## config.mk

```make
export PLATFORM = asap7
export DESIGN_NAME = tff_bank_ctrl_flat
export DESIGN_NICKNAME = d
export VERILOG_FILES = /design/src/rtl/tff_bank_ctrl_if.sv /design/src/rtl/tff_bank_ctrl.sv /design/src/flat_wrapper.sv
export SDC_FILE = /design/constraint.sdc
export NUM_CORES = 1
export LEC_CHECK = 0
export ABC_AREA = 1
export ABC_CLOCK_PERIOD_IN_PS = 325
export BUFFER_PORTS_ARGS = -buffer_cell BUFx2_ASAP7_75t_R
export CAP_MARGIN = 20
export CORE_ASPECT_RATIO = 2
export CORE_MARGIN = 1.5
export CORE_UTILIZATION = 38
export CORNER = BC
export CTS_CLUSTER_DIAMETER = 10
export DETAILED_ROUTE_END_ITERATION = 8
export PLACE_DENSITY = 0.64
export SETUP_SLACK_MARGIN = 40.0
export SLEW_MARGIN = 5
export SYNTH_ARGS = -nofsm -noshare
export SYNTH_HDL_FRONTEND = slang
export SYNTH_SLANG_ARGS = --single-unit
export TNS_END_PERCENT = 100
```

## constraint.sdc

```tcl
# times in ps, capacitances in fF
create_clock -name clk -period 325 [get_ports clk]
set_input_delay 0 -clock clk [delete_from_list [all_inputs] [get_ports clk]]
set_output_delay 0 -clock clk [all_outputs]
set_load 10 [all_outputs]
```

## src/rtl/tff_bank_ctrl_if.sv

```systemverilog
// Control/status and bank-side signals of the TFF bank sequencer.
// master: software strobes plus the bank's Q readback; slave: the sequencer.
interface tff_bank_ctrl_if #(parameter int WIDTH = 4);
  logic             start;
  logic             stop;
  logic             up;
  logic             load;
  logic [WIDTH-1:0] load_val;
  logic             clear;
  logic [WIDTH-1:0] modulo;
  logic [WIDTH-1:0] q_fb;
  logic [WIDTH-1:0] t_out;
  logic             bank_clr;
  logic             busy;
  logic             tc;
  logic             err;
  logic [1:0]       state;

  modport master (
    output start, stop, up, load, load_val, clear, modulo, q_fb,
    input  t_out, bank_clr, busy, tc, err, state
  );

  modport slave (
    input  start, stop, up, load, load_val, clear, modulo, q_fb,
    output t_out, bank_clr, busy, tc, err, state
  );
endinterface

```

## src/rtl/tff_bank_ctrl.sv

```systemverilog
// Sequencer turning a bank of T flip-flops into a modulo up/down counter
// with run/stop, parallel load, clear and a shadow-count integrity check.
module tff_bank_ctrl #(
  parameter int WIDTH = 4
) (
  input  logic               clk,
  input  logic               reset_n,
  tff_bank_ctrl_if.slave     bus
);

  typedef enum logic [1:0] {
    S_IDLE  = 2'b00,
    S_RUN   = 2'b01,
    S_LOAD  = 2'b10,
    S_CLEAR = 2'b11
  } state_t;

  state_t           st, st_nx;
  logic             ret_run, ret_run_nx;
  logic [WIDTH-1:0] shadow, load_r;
  logic [WIDTH-1:0] q, inc_t, dec_t, t_cnt;
  logic             wrap, tc_r, err_r, ctl_st;

  assign q      = bus.q_fb;
  assign ctl_st = (st == S_IDLE) || (st == S_RUN);

  // Bit i toggles when all lower bits are 1 (increment) or all 0 (decrement).
  assign inc_t[0] = 1'b1;
  assign dec_t[0] = 1'b1;
  for (genvar i = 1; i < WIDTH; i++) begin : g_tog
    assign inc_t[i] = inc_t[i-1] &  q[i-1];
    assign dec_t[i] = dec_t[i-1] & ~q[i-1];
  end

  // Toggle mask for one RUN cycle; out-of-range counts snap back into 0..M.
  always_comb begin
    t_cnt = inc_t;
    wrap  = 1'b0;
    if (bus.up) begin
      if (q >= bus.modulo) begin
        t_cnt = q;
        wrap  = 1'b1;
      end
    end else if (q == '0) begin
      t_cnt = bus.modulo;
      wrap  = 1'b1;
    end else if (q > bus.modulo) begin
      t_cnt = q ^ bus.modulo;
    end else begin
      t_cnt = dec_t;
    end
  end

  always_comb begin
    bus.t_out    = '0;
    bus.bank_clr = 1'b0;
    if (!reset_n) begin
      bus.bank_clr = 1'b1;
    end else begin
      case (st)
        S_RUN:   bus.t_out    = t_cnt;
        S_LOAD:  bus.t_out    = q ^ load_r;
        S_CLEAR: bus.bank_clr = 1'b1;
        default: ;
      endcase
    end
  end

  always_comb begin
    st_nx      = st;
    ret_run_nx = ret_run;
    case (st)
      S_IDLE, S_RUN: begin
        if (bus.clear) begin
          st_nx      = S_CLEAR;
          ret_run_nx = (st == S_RUN);
        end else if (bus.load) begin
          st_nx      = S_LOAD;
          ret_run_nx = (st == S_RUN);
        end else if (bus.stop && st == S_RUN) begin
          st_nx = S_IDLE;
        end else if (bus.start && st == S_IDLE) begin
          st_nx = S_RUN;
        end
      end
      default: st_nx = ret_run ? S_RUN : S_IDLE;
    endcase
  end

  always_ff @(posedge clk or negedge reset_n) begin
    if (!reset_n) begin
      st      <= S_IDLE;
      ret_run <= 1'b0;
      shadow  <= '0;
      load_r  <= '0;
      tc_r    <= 1'b0;
      err_r   <= 1'b0;
    end else begin
      st      <= st_nx;
      ret_run <= ret_run_nx;
      tc_r    <= (st == S_RUN) && wrap;
      // Capture on the strobe so the LOAD cycle does not depend on load_val holding.
      if (ctl_st && bus.load)
        load_r <= bus.load_val;
      case (st)
        S_RUN:   shadow <= q ^ t_cnt;
        S_LOAD:  shadow <= load_r;
        S_CLEAR: shadow <= '0;
        default: ;
      endcase
      if (st == S_CLEAR)
        err_r <= 1'b0;
      else if (ctl_st && (q != shadow))
        err_r <= 1'b1;
    end
  end

  assign bus.busy  = (st == S_RUN);
  assign bus.tc    = tc_r;
  assign bus.err   = err_r;
  assign bus.state = st;

endmodule

```

## src/flat_wrapper.sv

```systemverilog
// flat-port wrapper written by rule: the top's interface ports become plain ports
module tff_bank_ctrl_flat 
#(
  parameter int WIDTH = 4
)
  (clk, reset_n, bus_start, bus_stop, bus_up, bus_load, bus_load_val, bus_clear, bus_modulo, bus_q_fb, bus_t_out, bus_bank_clr, bus_busy, bus_tc, bus_err, bus_state);
  tff_bank_ctrl_if #(.WIDTH(WIDTH)) bus_i ();
  input  logic clk;
  input  logic reset_n;
  input wire logic [$bits(bus_i.start)-1:0] bus_start;
  input wire logic [$bits(bus_i.stop)-1:0] bus_stop;
  input wire logic [$bits(bus_i.up)-1:0] bus_up;
  input wire logic [$bits(bus_i.load)-1:0] bus_load;
  input wire logic [$bits(bus_i.load_val)-1:0] bus_load_val;
  input wire logic [$bits(bus_i.clear)-1:0] bus_clear;
  input wire logic [$bits(bus_i.modulo)-1:0] bus_modulo;
  input wire logic [$bits(bus_i.q_fb)-1:0] bus_q_fb;
  output wire logic [$bits(bus_i.t_out)-1:0] bus_t_out;
  output wire logic [$bits(bus_i.bank_clr)-1:0] bus_bank_clr;
  output wire logic [$bits(bus_i.busy)-1:0] bus_busy;
  output wire logic [$bits(bus_i.tc)-1:0] bus_tc;
  output wire logic [$bits(bus_i.err)-1:0] bus_err;
  output wire logic [$bits(bus_i.state)-1:0] bus_state;
  assign bus_i.start = bus_start;
  assign bus_i.stop = bus_stop;
  assign bus_i.up = bus_up;
  assign bus_i.load = bus_load;
  assign bus_i.load_val = bus_load_val;
  assign bus_i.clear = bus_clear;
  assign bus_i.modulo = bus_modulo;
  assign bus_i.q_fb = bus_q_fb;
  assign bus_t_out = bus_i.t_out;
  assign bus_bank_clr = bus_i.bank_clr;
  assign bus_busy = bus_i.busy;
  assign bus_tc = bus_i.tc;
  assign bus_err = bus_i.err;
  assign bus_state = bus_i.state;
  tff_bank_ctrl #(.WIDTH(WIDTH)) u_core (.clk(clk), .reset_n(reset_n), .bus(bus_i));
endmodule
```

==> impl_summary.log, run 1 <==
INFO  metric critical_path_peak_fanout = 13
INFO  metric vdd_drop_max = between 3 and 4 mV
INFO  metric dr_total_vias = between 1500 and 2000
INFO  metric route.detailed.drc = 0
INFO  metric post-route-min-period = around 210 ps
INFO  metric fmaxAchievable = approximately 4700 MHz
INFO  metric cts.sinks = 13
INFO  metric max_slew_margin = roughly three quarters
INFO  metric stdcell_area = ~26 um^2
INFO  metric cts-htree-levels = 1
INFO  metric post-layout-total-power = between 0.2 and 0.3 mW
INFO  metric io-pin-count = 29
INFO  metric fin_crit_sh = 65.2%
INFO  metric setup.worst_path.start_class = input port
INFO  metric clk_pin_slew_worst_paths = approximately 19 ps
INFO  metric path_type_of_the_worst_min_delay_path = in -> reg
INFO  metric antenna_cells_inserted = 0
INFO  metric site_row_count = 38
INFO  metric unrepaired_setup_endpoints_after_global_routing = false
INFO  metric cts-root-to-sink-buffers = 2
INFO  metric portBuffers = 28
INFO  metric synth_area_per_cell = around 0.12 um^2
INFO  metric critPathCaptureType = output pin
INFO  metric tritoncts_clock_tree = built
INFO  metric cts_hold_buffers = 13
INFO  metric outcome = finished clean
INFO  metric post_synth_inst_count = approximately 170
INFO  metric finalNetCount = about 250
INFO  metric grt-ovfl-total = 0
INFO  metric wl_per_cell = between 1 and 1.5 um
INFO  metric fin_worst_skew = roughly 2.3 ps
INFO  metric post_synth_instance_area = 21.0 um^2
INFO  metric final.setup.worst_slack = about 110 ps
INFO  metric placement.setup.worst_slack = approximately 120 ps
INFO  metric post_cts.resized_instances = 0
INFO  metric post-cts-setup-buffer-count = 0
INFO  metric final_layout_size_suffix_gt1_share = between 30% and 40%
INFO  metric die_width = 8.26 um
INFO  metric worst_skew_pair.late_latency = ~31 ps
INFO  metric drt_pre_antenna_iters = 2
INFO  metric n_fill_cell = 319
INFO  metric grt_use_total = 4.94%
INFO  metric timing.critical_path.arrival = around 210 ps
INFO  metric placeableCoreArea = around 54 um^2
INFO  metric cts-root-buf = BUFx2_ASAP7_75t_R
INFO  metric slew_violations = 0
INFO  metric wl = ~430 um
INFO  metric post_synth_num_cell_types = 28
INFO  metric yosysWarnings = 1
INFO  metric setup_tns = 0 ps
INFO  metric seq_area_frac_synth = between 20% and 30%
INFO  metric tightestPinTransition = ~74 ps
INFO  metric grt_start_max_net_pins = 14
INFO  metric die_h = between 10 and 15 um
INFO  metric timing.hold.ws = between 0.4 and 0.5 ps
INFO  metric seq_area = between 4 and 5 um^2
INFO  metric area_delta_synth_final = 25.9%
INFO  metric global_route_wire_length_before_repair = just over 700 um
INFO  metric finalWeightedCongestion = about 0.49
INFO  metric detail_route.wirelength.m2 = 128 um
INFO  metric floorplan.die_area = around 110 um^2
INFO  metric place_hpwl = between 300 and 400 um
INFO  metric grt_pass1_vias = between 1500 and 2000
INFO  metric drv_cap = 0
INFO  metric multiInputGateArea = roughly 14 um^2
INFO  metric setup_violations = 0
INFO  metric initial_core_util = between 30% and 40%
INFO  metric cts_made_buffers = 3
INFO  metric finalHoldViolations = 0
INFO  metric placed_area = between 20 and 30 um^2
INFO  metric timing_worst_setup_path_type = in -> out
INFO  metric route.m3.wl = between 200 and 300 um
INFO  metric power.leakage = roughly 14 nW
INFO  metric m4WireLength = 14 um
INFO  metric power_density = roughly 11000 nW/um^2
INFO  metric worst-endpoint-required = between 300 and 400 ps
INFO  metric initialDrtViolationCount = 17
INFO  metric number_of_synthesized_register_bits = 13
INFO  metric final_antenna_net_count = 0
INFO  metric routed_via_density = between 5 and 6
state kept, by name, indices dropped and copies added (netlist names):
name,count
u_core.load_r,4
u_core.ret_run,1
u_core.bus.err,1
u_core.shadow,4
u_core.bus.tc,1
u_core.bus.state,2
cells by family (layout without fill, tap and decap cells):
family / count (synthesis) / after routing / share of synthesized area, %
compound gates: 51 / 51 / 27.4
xor+xnor: 10 / 10 / 7.84
other cells: 1 / 13 / 0.208
simple gates: 70 / 70 / 33.0
flops: 13 / 13 / 23.4
buf+inv: 29 / 69 / 8.11
critical path, stage by stage:
cell and delay (ps):
BUFx2_ASAP7_75t_R 10, BUFx2_ASAP7_75t_R 29, XNOR2x2_ASAP7_75t_R 32, NAND2x1_ASAP7_75t_R 14, NOR2x2_ASAP7_75t_R 9, AOI21x1_ASAP7_75t_R 26, AO21x1_ASAP7_75t_R 19, AOI21x1_ASAP7_75t_R 11
OR2x2_ASAP7_75t_R 21, AOI21x1_ASAP7_75t_R 9, BUFx2_ASAP7_75t_R 28
cells in the mapped netlist (all sizes together):
cell	number	area [um^2]
INV	24	1.14
AOI22	5	0.729
OAI21	19	2.22
AO21	10	0.889
BUF	5	0.569
TIEHI	1	0.0437
XOR2	2	0.321
OA211	1	0.117
AND3	3	0.379
OA21	4	0.408
NOR2	31	3.00
NOR3	4	0.642
DFFASRHQN	13	4.93
XNOR2	8	1.33
OR2	2	0.175
NAND2	18	1.69
AND2	12	1.05
AOI21	12	1.40
cell usage in the layout, fill, tap and decap left out, drive strengths merged:
cell type	n
AOI22	5
OA21	4
TIEHI	13
AND2	12
NAND2	18
OR2	2
XNOR2	8
XOR2	2
NOR2	31
AO21	10
AOI21	12
OAI21	19
DFFASRHQN	13
AND3	3
NOR3	4
BUF	45
OA211	1
INV	24
per-stage QoR:
step	utilization, %	instances
2_1_floorplan	-	186
3_3_place_gp	47.0	285
3_5_place_dp	47.0	285
4_1_cts	49.3	302
5_1_grt	49.3	302
6_report	49.3	302
metal layers:
layer | GRT usage (%) | vias up | part of all wire (%)
M1 | - | 644 | -
M6 | 0 | 0 | 0
M2 | 8.09 | 864 | 30
M5 | 2.26 | 0 | 5.8
M3 | 12.6 | 53 | 61
M7 | 0 | - | 0
M4 | 0.369 | 18 | 3.2
final timing paths:
check                                                     start                               to  slack [ps]  cells after the start
max in group asynchronous                               reset_n     u_core.load_r[0]$_DFFE_PN0P_         302                      4
worst min register to register       u_core.bus.err$_DFFE_PN0P_       u_core.bus.err$_DFFE_PN0P_          38                      1
worst max register to register  u_core.bus.state[1]$_DFFE_PN0P_  u_core.bus.state[0]$_DFFE_PN0P_         136                      7
worst max-delay path                                bus_q_fb[1]                     bus_t_out[3]         113                     11
worst min-delay path                                   bus_load  u_core.bus.state[1]$_DFFE_PN0P_         0.4                      3
min in group asynchronous                               reset_n     u_core.load_r[2]$_DFFE_PN0P_          10                      4
where the power goes:
part	switching, mW	internal, mW
logic	0.100	0.0647
registers	0.0137	0.0678
clock network	0.0205	0.0164
cell type report:
type                    count  share of cell area [%]
repair buffers             41                    11.3
multi-input cells         131                    54.2
inverters                  24                    4.30
tie cells                  13                    2.15
well taps                  76                    8.37
clock buffers               4                    1.10
flip-flops and latches     13                    18.6
No activity file was read; power rests on OpenSTA's default activity.
==> run 2: changes to the inputs <==
- ABC_CLOCK_PERIOD_IN_PS: 325 -> 180
- PLACE_DENSITY: 0.64 -> 0.67
- clock period: 325 -> 180 ps (I/O delays scaled with it)
==> impl_summary.log, run 2 (synthesis gave the netlist of run 1 again) <==
INFO  metric routed_via_density = 4.92 (-5.8%)
INFO  metric multiInputGateArea = 14.7 um^2 (+2.4%)
INFO  metric cts-root-to-sink-buffers = 2 (unchanged)
INFO  metric path_type_of_the_worst_min_delay_path = in -> reg
INFO  metric critical_path_peak_fanout = 3 (-10)
INFO  metric initial_core_util = 39.1% (unchanged)
INFO  metric cts-htree-levels = 1 (unchanged)
INFO  metric post-layout-total-power = 0.592 mW (+110%)
INFO  metric cts_made_buffers = 3 (unchanged)
INFO  metric fin_worst_skew = 1.12 ps (-1.13 ps)
INFO  metric setup_violations = 0 (unchanged)
INFO  metric tritoncts_clock_tree = built
INFO  metric tightestPinTransition = 47.1 ps (-26.6 ps)
INFO  metric cts-root-buf = BUFx2_ASAP7_75t_R
INFO  metric clk_pin_slew_worst_paths = 18 ps (about the same)
INFO  metric m4WireLength = 15 um (+7.1%)
INFO  metric die_width = 8.26 um (unchanged)
INFO  metric fin_crit_sh = around 96%
INFO  metric antenna_cells_inserted = 0 (unchanged)
INFO  metric most_common_cell_after_layout_fill_and_taps_aside = BUFx3_ASAP7_75t_R
INFO  metric n_fill_cell = 317 (-0.63%)
INFO  metric grt_start_max_net_pins = 14 (unchanged)
INFO  metric seq_area = 4.93 um^2 (unchanged)
INFO  metric timing_worst_setup_path_type = reg -> out
INFO  metric placeableCoreArea = 53.7 um^2 (unchanged)
INFO  metric grt_pass1_vias = 1685 (+4.7%)
INFO  metric finalNetCount = 276 (+12%)
INFO  metric finalWeightedCongestion = 0.507 (+3.9%)
INFO  metric post-route-min-period = between 150 and 200 ps
INFO  metric detail_route.wirelength.m2 = 129 um (+0.78%)
INFO  metric final_layout_size_suffix_gt1_share = 47.3% (+10 points)
INFO  metric setup.worst_path.start_class = flop
INFO  metric fmaxAchievable = around 5800 MHz
INFO  metric outcome = finished clean
INFO  metric timing.critical_path.arrival = 173 ps (-40 ps)
INFO  metric max_slew_margin = 85.3% (+8.3 points)
INFO  metric critPathCaptureType = output pin
INFO  metric drt_pre_antenna_iters = 2 (unchanged)
INFO  metric grt_use_total = 5.09% (+0.15 points)
INFO  metric grt-ovfl-total = 0 (unchanged)
INFO  metric wl_per_cell = 1.32 um (-7.6%)
INFO  metric setup_tns = 0 ps (unchanged)
INFO  metric finalHoldViolations = 0 (unchanged)
INFO  metric power_density = 19200 nW/um^2 (+79%)
INFO  metric drv_cap = 0 (unchanged)
INFO  metric site_row_count = 38 (unchanged)
INFO  metric cts.sinks = 13 (unchanged)
INFO  metric place_hpwl = 368 um (+0.52%)
INFO  metric global_route_wire_length_before_repair = 731 um (+1.4%)
INFO  metric dr_total_vias = 1635 (+3.5%)
INFO  metric wl = 439 um (+1.6%)
INFO  metric portBuffers = 28 (unchanged)
INFO  metric power.leakage = 18.3 nW (+32%)
INFO  metric io-pin-count = 29 (unchanged)
INFO  metric most_frequent_cells_in_the_layout = BUFx3_ASAP7_75t_R (30), BUFx2_ASAP7_75t_R (29), NOR2x1_ASAP7_75t_R (24), OAI21x1_ASAP7_75t_R (19), INVx1_ASAP7_75t_R (18)
INFO  metric route.m3.wl = 269 um (+1.9%)
INFO  metric final_antenna_net_count = 0 (unchanged)
INFO  metric floorplan.die_area = 112 um^2 (unchanged)
INFO  metric die_h = 13.5 um (unchanged)
INFO  metric worst-endpoint-required = 180 ps (-145 ps)
INFO  metric worst_skew_pair.late_latency = 31 ps (about the same)
INFO  metric slew_violations = 0 (unchanged)
INFO  metric route.detailed.drc = 0 (unchanged)
INFO  metric area_delta_synth_final = 46.9%
INFO  metric unrepaired_setup_endpoints_after_global_routing = true
INFO  metric vdd_drop_max = 8.00 mV (+100%)
INFO  metric initialDrtViolationCount = 30 (+13)
==> run 2: worst paths after layout <==
check	slack, ps	endpoint	depth (start not counted)	start
min in group asynchronous	8	u_core.load_r[3]$_DFFE_PN0P_	4	reset_n
setup / recovery	7	bus_t_out[0]	5	u_core.bus.state[1]$_DFFE_PN0P_
hold reg to reg	39	u_core.bus.err$_DFFE_PN0P_	1	u_core.bus.err$_DFFE_PN0P_
hold / removal	0.3	u_core.shadow[3]$_DFFE_PN0P_	5	bus_q_fb[3]
setup reg to reg	11	u_core.bus.state[0]$_DFFE_PN0P_	8	u_core.bus.state[0]$_DFFE_PN0P_
max in group asynchronous	159	u_core.load_r[1]$_DFFE_PN0P_	4	reset_n
==> run 2: area by class of cell <==
class                   count  share of cell area (%)
inverters                  24                    3.97
flip-flops and latches     13                    16.0
repair buffers             71                    22.5
clock buffers               4                   0.944
well taps                  76                    7.18
multi-input cells         131                    47.6
tie cells                  13                    1.84
==> run 2: timing repair <==
item,CTS,global route
resized for setup,34,16
hold buffers,11,0
gates cloned,0,0
endpoints found under the hold margin,17,0
pin swaps,12,16
endpoints found under the setup margin,16,19
setup buffers,10,4
==> run 2: worst max-delay path, cell delays in order (launching register included) <==
cell	delay, ps
DFFASRHQNx1_ASAP7_75t_R	58
NAND2x2_ASAP7_75t_R	21
BUFx3_ASAP7_75t_R	17
NOR3x1_ASAP7_75t_R	8
OA21x2_ASAP7_75t_R	19
BUFx6f_ASAP7_75t_R	15
==> run 2: metrics by stage <==
step	setup slack, ps	utilization, %	instance area, um^2	hold WS [ps]	cells
3_3_place_gp	1.72	50.2	27.0	14.9	303
6_report	7.49	57.5	30.9	0.340	332
3_5_place_dp	1.47	50.2	27.0	15.2	303
2_1_floorplan	5.91	-	21.9	-16.9	186
4_1_cts	7.22	55.9	30.0	0.196	328
5_1_grt	1.62	57.5	30.9	0.929	332
==> run 2: layer usage <==
| layer | track usage [%] | vias up | share of wire (%) |
|---|---|---|---|
| M7 | 0 | - | 0 |
| M6 | 0 | 0 | 0 |
| M5 | 2.59 | 0 | 5.5 |
| M4 | 0.665 | 18 | 3.4 |
| M3 | 12.6 | 47 | 61 |
| M2 | 8.28 | 869 | 29 |
| M1 | - | 701 | - |
==> run 2: power breakdown <==
| group | switching, mW | leakage [nW] | total [mW] | internal, mW |
|---|---|---|---|---|
| sequential | 0.0245 | 1.47 | 0.147 | 0.123 |
| clock | 0.0368 | 0.174 | 0.0663 | 0.0296 |
| combinational | 0.201 | 16.6 | 0.378 | 0.177 |
==> run 3: changes to the inputs <==
- ABC_CLOCK_PERIOD_IN_PS: 180 -> 153
- clock period: 180 -> 153 ps (I/O delays scaled with it)
==> impl_summary.log, run 3 (synthesis gave the netlist of run 1 again) <==
INFO  metric drt_pre_antenna_iters = 2 (unchanged)
INFO  metric ff2ff_setup_slack = -13 ps (-24 ps)
INFO  metric path_type_of_the_worst_min_delay_path = in -> async
INFO  metric dr_total_vias = 1714 (+4.8%)
INFO  metric worst-endpoint-required = 153 ps (-27 ps)
INFO  metric tightestPinTransition = 48.6 ps (+1.42 ps)
INFO  metric unrepaired_setup_endpoints_after_global_routing = true
INFO  metric initial_core_util = 39.1% (unchanged)
INFO  metric worstSetupEndpoint = bus_t_out[0]
INFO  metric final.setup.worst_slack = -15.9 ps (-23.4 ps)
INFO  metric area_delta_synth_final = 58.5%
INFO  metric fmaxAchievable = slightly below 6000 MHz
INFO  metric cts-root-buf = BUFx2_ASAP7_75t_R
INFO  metric fin_crit_sh = 110%
INFO  metric cts_made_buffers = 3 (unchanged)
INFO  metric routed_via_density = 4.95 (+0.59%)
INFO  metric floorplan.die_area = 112 um^2 (unchanged)
INFO  metric worst_skew_pair.late_latency = 30 ps (about the same)
INFO  metric most_frequent_cells_in_the_layout = BUFx3_ASAP7_75t_R (32), BUFx2_ASAP7_75t_R (28), NOR2x1_ASAP7_75t_R (26), BUFx6f_ASAP7_75t_R (21), OAI21x1_ASAP7_75t_R (19)
INFO  metric io-pin-count = 29 (unchanged)
INFO  metric cts-htree-levels = 1 (unchanged)
INFO  metric finalWeightedCongestion = 0.529 (+4.2%)
INFO  metric cts.sinks = 13 (unchanged)
INFO  metric timing_worst_setup_path_type = reg -> out
INFO  metric clk_pin_slew_worst_paths = 18 ps (about the same)
INFO  metric power_density = 22800 nW/um^2 (+19%)
INFO  metric vdd_drop_max = 8.98 mV (+12%)
INFO  metric site_row_count = 38 (unchanged)
INFO  metric finalNetCount = 290 (+5.1%)
INFO  metric wl_per_cell = 1.33 um (+0.33%)
INFO  metric max_slew_margin = 84.8% (-0.44 points)
INFO  metric portBuffers = 28 (unchanged)
INFO  metric failing_checks = negative setup slack
INFO  metric cts-root-to-sink-buffers = 2 (unchanged)
INFO  metric placeableCoreArea = 53.7 um^2 (unchanged)
INFO  metric launch_instance_of_the_worst_register_to_register_path = u_core.bus.state[1]$_DFFE_PN0P_
INFO  metric grt_pass1_vias = 1719 (+2.0%)
INFO  metric timing.critical_path.arrival = 169 ps (-4 ps)
INFO  metric final_layout_size_suffix_gt1_share = 49.6% (+2.4 points)
INFO  metric slew_violations = 0 (unchanged)
INFO  metric rr_worst_depth = 7 (-1)
INFO  metric post-route-min-period = 169 ps
INFO  metric global_route_wire_length_before_repair = 751 um (+2.7%)
INFO  metric critical_path.reg2reg.endpoint = u_core.bus.state[0]$_DFFE_PN0P_
INFO  metric startpoint = u_core.bus.state[1]$_DFFE_PN0P_
INFO  metric outcome = finished, violations left
INFO  metric tritoncts_clock_tree = built
INFO  metric place_hpwl = 380 um (+3.2%)
INFO  metric antenna_cells_inserted = 0 (unchanged)
INFO  metric critPathCaptureType = output pin
INFO  metric setup_violations = 12 (+12)
INFO  metric critical_path_peak_fanout = 4 (+1)
INFO  metric fin_worst_skew = 1.24 ps (+0.119 ps)
INFO  metric grt_start_max_net_pins = 15 (+1)
INFO  metric die_width = 8.26 um (unchanged)
INFO  metric drv_cap = 0 (unchanged)
INFO  metric wl = 459 um (+4.6%)
INFO  metric setup.worst_path.start_class = flop
INFO  metric post-layout-total-power = 0.759 mW (+28%)
INFO  metric initialDrtViolationCount = 24 (-20%)
INFO  metric most_common_cell_after_layout_fill_and_taps_aside = BUFx3_ASAP7_75t_R
INFO  metric placed_cells_incl_taps = 314 (+3.6%)
INFO  metric power.leakage = 20.7 nW (+13%)
INFO  metric route.detailed.drc = 0 (unchanged)
INFO  metric grt_use_total = 5.24% (+0.15 points)
INFO  metric final_antenna_net_count = 0 (unchanged)
INFO  metric finalHoldViolations = 0 (unchanged)
INFO  metric grt-ovfl-total = 0 (unchanged)
INFO  metric die_h = 13.5 um (unchanged)
INFO  metric final-instance-count-excl-fill = 346 (+4.2%)
run 3: cell count changes in the layout (fill, tap and decap cells not counted), sizes merged:
cell / before / now
BUF: 75 / 89
run 3: layout make-up:
type	instances	area, um^2
inverter	24	1.24
tie	13	0.569
sequential	13	4.93
tap	76	2.22
fill	323	20.4
timing repair buffer	85	9.42
multi-input combinational	131	14.7
clock buffer	4	0.292
run 3: critical path, stage by stage (launching register included):
cell,delay [ps]
DFFASRHQNx1_ASAP7_75t_R,58
NAND2x2_ASAP7_75t_R,21
BUFx6f_ASAP7_75t_R,16
NOR3x1_ASAP7_75t_R,7
OA21x2_ASAP7_75t_R,19
BUFx6f_ASAP7_75t_R,16
run 3: how the worst min path moves through the flow:
stage	start	endpoint	slack, ps	cells past startpoint
after floorplan	reset_n	u_core.bus.err$_DFFE_PN0P_	-17	0
after global placement	bus_load_val[3]	u_core.load_r[3]$_DFFE_PN0P_	15	2
after detailed placement	bus_load_val[3]	u_core.load_r[3]$_DFFE_PN0P_	15	2
after CTS	reset_n	u_core.load_r[3]$_DFFE_PN0P_	0.7	4
after global routing	reset_n	u_core.load_r[3]$_DFFE_PN0P_	0.04	4
final	reset_n	u_core.load_r[2]$_DFFE_PN0P_	0.5	4
run 3: repair_timing:
item / 4_1_cts / 5_1_grt
hold buffers: 13 / 0
pin swaps: 22 / 7
setup endpoints to repair: 21 / 21
endpoints found under the hold margin: 19 / 0
gates resized for setup: 62 / 10
setup buffers: 8 / 7
run 3: metrics by stage:
step	TNS (ps)	utilization [%]	hold WS [ps]	setup WS [ps]	cell area, um^2
5_1_grt	-191	62.0	0.0441	-22.3	33.3
3_3_place_gp	-171	52.2	14.9	-24.4	28.1
3_5_place_dp	-182	52.2	15.0	-25.5	28.1
6_report	-127	62.0	0.490	-15.9	33.3
2_1_floorplan	-38.1	-	-16.9	-20.9	22.0
4_1_cts	-85.3	59.8	0.691	-19.2	32.1
run 3: power breakdown:
part           internal [mW]  switching, mW
registers              0.144         0.0277
clock network         0.0348         0.0417
logic                  0.262          0.249
total                  0.441          0.318
run 3: layer usage:
layer	part of all wire, %	wire [um]	vias up	GRT usage [%]
M1	-	-	729	-
M2	27	125	919	8.08
M3	64	294	48	13.6
M4	3.7	17	18	0.739
M5	4.8	22	0	2.26
M6	0	0	0	0
M7	0	0	-	0
